## src/rtl/instr_fetch_unit.sv

```systemverilog
// rtl/instr_fetch_unit.sv - MIPS fetch stage: PC, imem handshake, next-PC select
// Optional fetch watchdog built when FETCH_TIMEOUT_EN is defined.
module instr_fetch_unit #(
    parameter logic [31:0] RESET_PC       = 32'h0000_0000,
    parameter int unsigned TIMEOUT_CYCLES = 16
) (
    input  logic        clk,
    input  logic        reset,
    output logic        imem_req,
    output logic [31:0] imem_addr,
    input  logic        imem_ready,
    input  logic [31:0] imem_rdata,
    output logic [31:0] instr,
    output logic        instr_valid,
    output logic [31:0] pc,
    output logic [31:0] pc_plus4,
    input  logic        commit,
    input  logic        jump,
    input  logic [1:0]  branch,
    input  logic        zero,
    input  logic [15:0] branch_imm,
    input  logic [25:0] jump_target,
    output logic        fetch_fault
);

    typedef enum logic [1:0] {IDLE, FETCH, HOLD} state_t;

    state_t      state_q, state_d;
    logic [31:0] pc_q, pc_d;
    logic [31:0] instr_q, instr_d;
    logic [31:0] next_pc;
    logic [31:0] branch_off;
    logic        branch_taken;

`ifdef FETCH_TIMEOUT_EN
    localparam int CNT_W = $clog2(TIMEOUT_CYCLES) + 1;
    logic [CNT_W-1:0] count_q, count_d;
    logic             fault_q, fault_d;
`else
    logic unused_timeout_cfg;
    assign unused_timeout_cfg = ^32'(TIMEOUT_CYCLES);
`endif

    assign pc_plus4    = pc_q + 32'd4;
    assign pc          = pc_q;
    assign imem_addr   = pc_q;
    assign imem_req    = (state_q == FETCH);
    assign instr_valid = (state_q == HOLD);
    assign instr       = instr_q;
    assign branch_off  = {{14{branch_imm[15]}}, branch_imm, 2'b00};

    // Branch code 3 is reserved and falls through like "no branch".
    always_comb begin
        branch_taken = ((branch == 2'd1) && zero) || ((branch == 2'd2) && !zero);
        if (jump) begin
            next_pc = {pc_plus4[31:28], jump_target, 2'b00};
        end else if (branch_taken) begin
            next_pc = pc_plus4 + branch_off;
        end else begin
            next_pc = pc_plus4;
        end
    end

    always_comb begin
        state_d = state_q;
        pc_d    = pc_q;
        instr_d = instr_q;
`ifdef FETCH_TIMEOUT_EN
        count_d = '0;
        fault_d = fault_q;
`endif
        case (state_q)
            IDLE: state_d = FETCH;
            FETCH: begin
                if (imem_ready) begin
                    instr_d = imem_rdata;
                    state_d = HOLD;
                end
`ifdef FETCH_TIMEOUT_EN
                else if (count_q == CNT_W'(TIMEOUT_CYCLES - 1)) begin
                    // Hand the datapath a NOP so the core keeps moving.
                    instr_d = 32'h0000_0000;
                    fault_d = 1'b1;
                    state_d = HOLD;
                end else begin
                    count_d = count_q + 1'b1;
                end
`endif
            end
            HOLD: begin
                if (commit) begin
                    pc_d    = next_pc;
                    state_d = FETCH;
                end
            end
            default: state_d = IDLE;
        endcase
    end

    always_ff @(posedge clk) begin
        if (reset) begin
            state_q <= IDLE;
            pc_q    <= {RESET_PC[31:2], 2'b00};
            instr_q <= 32'h0000_0000;
`ifdef FETCH_TIMEOUT_EN
            count_q <= '0;
            fault_q <= 1'b0;
`endif
        end else begin
            state_q <= state_d;
            pc_q    <= pc_d;
            instr_q <= instr_d;
`ifdef FETCH_TIMEOUT_EN
            count_q <= count_d;
            fault_q <= fault_d;
`endif
        end
    end

`ifdef FETCH_TIMEOUT_EN
    assign fetch_fault = fault_q;
`else
    assign fetch_fault = 1'b0;
`endif

endmodule

```

## config.mk

```make
export PLATFORM = asap7
export DESIGN_NAME = instr_fetch_unit
export DESIGN_NICKNAME = d
export VERILOG_FILES = /design/src/rtl/instr_fetch_unit.sv
export SDC_FILE = /design/constraint.sdc
export NUM_CORES = 1
export LEC_CHECK = 0
export BUFFER_PORTS_ARGS = -buffer_cell BUFx2_ASAP7_75t_R
export CORE_ASPECT_RATIO = 0.6
export CORE_MARGIN = 1.2
export CORE_UTILIZATION = 49
export CORNER = BC
export CTS_BUF_LIST = BUFx2_ASAP7_75t_R BUFx4_ASAP7_75t_R BUFx8_ASAP7_75t_R
export CTS_CLUSTER_DIAMETER = 25
export DETAILED_ROUTE_END_ITERATION = 16
export MAX_ROUTING_LAYER = M5
export PLACE_DENSITY = 0.76
export SYNTH_ARGS = -nofsm -noshare
export SYNTH_HDL_FRONTEND = slang
export SYNTH_SLANG_ARGS = --single-unit
```

## constraint.sdc

```tcl
# times in ps, capacitances in fF
create_clock -name clk -period 560 [get_ports clk]
set_clock_uncertainty 20 [all_clocks]
set_input_delay 84 -clock clk [delete_from_list [all_inputs] [get_ports clk]]
set_output_delay 84 -clock clk [all_outputs]
set_load 10 [all_outputs]
```

==> results.yml, run 1 <==
timing:
  setup_tns_ps: 0
  worst-slew-pin-transition_ps: 196.7
  setup_violations: 0
  hold_viol_final: 0
  slew_violations: 0
  worst_slack_ps: 69.83
  hold_ws_ps: 32.88
  grt_setup_unrepaired: "no"
  post-route-min-period_ps: 490.2
  slew_headroom_pct: 38.52
  fin_crit_sh_pct: 87.53
  max_freq_ghz: 2.040
critical_path:
  cp_data_arrival_time_ps: 386
  critPathMostFrequentCell: "OR3x1"
  critPathCaptureType: "primary output"
  r2r_setup_slack_ps: 110
  cp_slowest_cell: "DFFHQNx1"
  cp_max_fo: 14
  path_buf_inv: 2
  worst_path_largest_cell_delay_ps: 61
  critPathTopFamily: "simple AND/OR/NAND/NOR gates"
  cp-start-kind: "flip-flop"
  crit_required_ps: 456
  critical_path_class: "flip-flop to primary output"
  worstPathCellList: "OR5x1 > BUFx3 > OR3x1 > OR4x2 > OR3x1 > OR3x1 > XNOR2x2 > BUFx2"
clock_tree:
  hold_buffers: 0
  cts_buffers: 9
  clk_latency_ps: 49
  cts.repair.resized: 0
  tritoncts: "built"
  clk_pin_slew_ps: 19
  postCtsSetupRepairBufs: 0
  htreeDepth: 3
  clock-sinks: 64
  clockRootBuffer: "BUFx4"
  cts.path.max_buffers: 2
die:
  initial_core_util_pct: 50.65
  fp.dieH_um: 13.51
  pin_count: 213
  core.rowCount: 40
  die_area_um2: 282.4
  core_um2: 198.9
  die_x_um: 20.91
layout:
  nets: 1117
  drive_gt1_share_pct: 45.57
  synthToLayoutAreaGrowth_pct: 12.58
  insertedDiodeCount: 0
  final_util_pct: 57.02
pwr:
  ir_drop_mv: 1.369
  p_per_area_nw_per_um2: 4499
  leakagePower_nw: 78.48
  power_mw: 0.5101
logic_synthesis:
  syn_inst: 899
  synth_area_leader_cell: "DFFHQNx1"
  ys_top_cells_by_area: "DFFHQNx1, OA211x2, AO21x1"
  synthesis.area_um2: 100.7
  ys_ff_latch: 64
  ys_warn_count: 1
  synth.distinct_cells: 45
  synth_area_per_cell_um2: 0.1120
  yosysTopAreaCellShare_pct: 18.53
  seq_area_frac_synth_pct: 18.53
routing:
  wl_m4_um: 456
  dr.pass1.iters: 4
  drt-vias-per-instance: 8.185
  wl_um: 2870
  dr_wl_m3_um: 1102
  drt_iter0_markers: 179
  m2_length_um: 1190
  post_drt_wl_per_cell_um: 2.567
  num_vias: 9151
  drtAntennaViolNets: 0
  drc: 0
placed_design:
  numPortBuffers: 205
  hpwlAfterDp_um: 2269
  place.gp.congestion: 0.6585
  dp_slack_ps: 99.34
job:
  drv_cap: 0
grt:
  grt_max_degree: 35
  gr-total-overflow: 0
  grt_pass1_wl_um: 4277
  grt_pass1_vias: 8042
  track_usage_pct: 15.53
hold_path:
  hold_class: "primary input to flip-flop"
run_status:
  status: "finished, final reports clean"
## registers in the layout, summed over array words and instances (netlist names)
| signal | count |
|---|---|
| state_q | 2 |
| instr | 32 |
| imem_addr | 30 |
## report_power, final
part	internal [mW]	total (mW)	switching (mW)
clock	0.0533	0.130	0.0765
sequential	0.183	0.189	0.00579
combinational	0.0762	0.191	0.115
total	0.313	0.510	0.197
## cell usage after synthesis, drive strengths merged
cell / count
NOR2: 34
OR2: 25
XNOR2: 47
AO32: 8
OR3: 55
AND2: 39
AOI22: 8
AND5: 7
AND4: 17
AOI221: 5
AO22: 4
AO211: 4
OR4: 28
OA21: 31
OAI22: 1
AND3: 34
OA211: 67
OR5: 5
INV: 106
OAI21: 20
NOR3: 10
AO21: 84
DFFHQN: 64
AO31: 4
FA: 2
AO33: 2
NAND3: 3
TIELO: 1
AOI21: 15
OA31: 7
MAJ: 10
XOR2: 3
BUF: 94
AOI211: 10
NAND2: 39
AO221: 6
## worst paths after layout
| kind | startpoint | to | depth (start not counted) |
|---|---|---|---|
| max | imem_addr[6] | pc_plus4[31] | 8 |
| min | imem_rdata[8] | instr[8] | 2 |
| max reg2reg | imem_addr[2] | imem_addr[31] | 14 |
| min reg2reg | state_q[1] | state_q[1] | 2 |
## cell type report
class	instances	area, µm²
repair buffers	211	15.47
well taps	80	2.333
flip-flops and latches	64	18.66
clock buffers	10	1.094
inverters	106	4.709
clock inverters	6	0.5249
tie cells	7	0.3062
fillers	1153	85.48
multi-input cells	634	70.29
## kinds of logic (layout without fill, tap and decap cells)
| kind of cell | after synthesis | count (layout) | share of synthesized area (%) |
|---|---|---|---|
| flops | 64 | 64 | 18.53 |
| buf+inv | 200 | 333 | 11.64 |
| xor+xnor | 50 | 50 | 7.991 |
| other cells | 1 | 7 | 0.04343 |
| fa+ha+maj | 12 | 12 | 1.708 |
| simple gates | 296 | 296 | 27.79 |
| compound gates | 276 | 276 | 32.30 |
## stage by stage
stage | instances | instance area, µm²
after global placement | 1102 | 111.8
final | 1118 | 113.4
after floorplan | 905 | 101.0
after detailed placement | 1102 | 111.8
after global routing | 1118 | 113.4
after CTS | 1118 | 113.4
## worst register-to-register path, delay by kind of cell (launching register included)
kind | cells | stage delay (ps)
compound gates | 5 | 112
simple gates | 5 | 120
xor+xnor | 1 | 40
fa+ha+maj | 2 | 68
flops | 1 | 62
buf+inv | 1 | 20
## layout by cell type, fill, tap and decap left out, types with 3 or more instances in the layout
cell type	instances
AND2x2	39
AND3x1	34
AND4x1	17
AND5x1	7
AO211x2	4
AO21x1	84
AO221x1	6
AO22x1	3
AO31x2	4
AO32x1	8
AOI211x1	10
AOI21x1	15
AOI221x1	5
AOI22x1	8
BUFx2	205
BUFx3	6
BUFx4	9
DFFHQNx1	64
INVx1	102
INVx2	3
INVx3	4
MAJx2	10
NAND2x1	37
NAND3x1	3
NOR2x1	34
NOR3x1	10
OA211x2	67
OA21x2	31
OA31x2	7
OAI21x1	20
OR2x2	25
OR3x1	54
OR4x1	27
OR5x1	5
TIELOx1	7
XNOR2x2	45
XOR2x2	3
## routing by layer
layer | vias up | share of wire (%) | GRT usage (%)
M3 | 836 | 38 | 18.74
M1 | 3417 | - | -
M4 | 128 | 16 | 4.370
M6 | 0 | 0 | -
M7 | - | 0 | -
M2 | 4770 | 41 | 32.14
M5 | 0 | 4.1 | 3.564
Note: power is estimated with default switching activity, not from simulation.
==> run 2, diff against run 1 <==
--- a/config.mk
+++ b/config.mk
@@ -15,6 +15,7 @@
 export DETAILED_ROUTE_END_ITERATION = 16
 export MAX_ROUTING_LAYER = M5
 export PLACE_DENSITY = 0.76
+export REMOVE_ABC_BUFFERS = 1
 export SYNTH_ARGS = -nofsm -noshare
 export SYNTH_HDL_FRONTEND = slang
 export SYNTH_SLANG_ARGS = --single-unit
==> results.yml, run 2 (synthesis results as in run 1) <==
run_status:
  status: "finished, final reports clean"
critical_path:
  critPathCaptureType: "primary output"
  cp_data_arrival_time_ps: 382
  critPathMostFrequentCell: "OR3x1"
  cp_slowest_cell: "DFFHQNx1"
  crit_required_ps: 456
  worst_path_largest_cell_delay_ps: 69
  cp-start-kind: "flip-flop"
  cp-startpoint: "imem_addr[10]"
  cp_max_fo: 14
  path_buf_inv: 1
  reg2reg_from: "imem_addr[2]"
  worstPathCellList: "OR4x1 > OR3x1 > OR4x2 > OR3x1 > OR3x1 > XNOR2x2 > BUFx2"
  critPathTopFamily: "simple AND/OR/NAND/NOR gates"
  critical_path_class: "flip-flop to primary output"
timing:
  worst-slew-pin-transition_ps: 205.1
  setup_violations: 0
  slew_violations: 0
  max_freq_ghz: 2.056
  fin_crit_sh_pct: 86.84
  slew_headroom_pct: 35.89
  hold_viol_final: 0
  grt_setup_unrepaired: "no"
  post-route-min-period_ps: 486.3
  worst_slack_ps: 73.68
  setup_tns_ps: 0
  hold_ws_ps: 32.47
clock_tree:
  clk_latency_ps: 49
  postCtsSetupRepairBufs: 0
  hold_buffers: 0
  clk_pin_slew_ps: 20
  cts_buffers: 9
  tritoncts: "built"
  htreeDepth: 3
  cts.repair.resized: 0
  clockRootBuffer: "BUFx4"
  clock-sinks: 64
  cts.path.max_buffers: 2
pwr:
  p_per_area_nw_per_um2: 4460
  ir_drop_mv: 2.833
  leakagePower_nw: 78.55
die:
  die_area_um2: 282.4
  initial_core_util_pct: 50.65
  core.rowCount: 40
  fp.dieH_um: 13.51
  pin_count: 213
  core_um2: 198.9
  die_x_um: 20.91
routing:
  post_drt_wl_per_cell_um: 2.544
  drt_iter0_markers: 269
  num_vias: 9169
  dr.pass1.iters: 4
  drt-vias-per-instance: 8.201
  drc: 0
  wl_um: 2844
  drtAntennaViolNets: 0
placed_design:
  place.gp.congestion: 0.6780
  numPortBuffers: 205
  dp_slack_ps: 104.5
  hpwlAfterDp_um: 2230
  dp_cells: 1102
layout:
  synthToLayoutAreaGrowth_pct: 12.75
  instances_no_fill: 1118
  drive_gt1_share_pct: 45.57
  final_util_pct: 57.10
  insertedDiodeCount: 0
  largest_reg_flops: 32
  fill_cells: 1118
  nets: 1117
  layout_commonest_cell: "BUFx2"
  multi_input_area_um2: 70.29
  regArea_um2: 18.66
  final_cell_mix: "BUFx2, INVx1, AO21x1, OA211x2, DFFHQNx1"
job:
  drv_cap: 0
grt:
  track_usage_pct: 15.39
  gr-total-overflow: 0
  grt_max_degree: 41
  grt_pass1_vias: 7862
  grt_pass1_wl_um: 4277
hold_path:
  hold_class: "primary input to flip-flop"
  hp-start: "imem_rdata[18]"
## run 2: cell types whose count changed in the layout (fill, tap and decap cells not counted), sizes merged
| cell | previous run | this run |
|---|---|---|
| CKINVDC | 0 | 1 |
| BUF | 221 | 220 |
## run 2: routing by layer
metal  routed length, µm  vias to the layer above  global-route usage, %
M7                     0                        -                      -
M6                     0                        0                      -
M5                   140                        0                  3.432
M4                   461                      139                  4.811
M3                  1072                      905                  18.32
M2                  1170                     4709                  31.78
M1                     -                     3416                      -
## run 2: metrics by stage
step / power, mW / instance area, µm²
floorplan: 0.3387 / 93.97
finish: 0.5065 / 113.6
global placement: 0.3845 / 111.8
global route: 0.5197 / 113.6
CTS: 0.5077 / 113.6
detailed placement: 0.3853 / 111.8
## run 2: layout make-up
class                           count  share of cell area (%)
Multi-Input combinational cell    634                   61.89
Sequential cell                    64                   16.43
Timing Repair Buffer              211                   13.62
Inverter                          106                   4.147
Tap cell                           80                   2.054
Clock buffer                        9                  0.8088
Clock inverter                      7                  0.7703
Tie cell                            7                  0.2696
## run 2: final timing paths
kind / end / slack (ps) / cells past startpoint
max: pc_plus4[31] / 74 / 7
max reg2reg: imem_addr[31] / 115 / 14
min reg2reg: state_q[1] / 34 / 2
min: instr[18] / 32 / 2
## run 2: where the power goes
| group | internal [mW] | switching (mW) |
|---|---|---|
| clock | 0.0476 | 0.0790 |
| combinational | 0.0760 | 0.115 |
| sequential | 0.183 | 0.00584 |
| total | 0.307 | 0.200 |
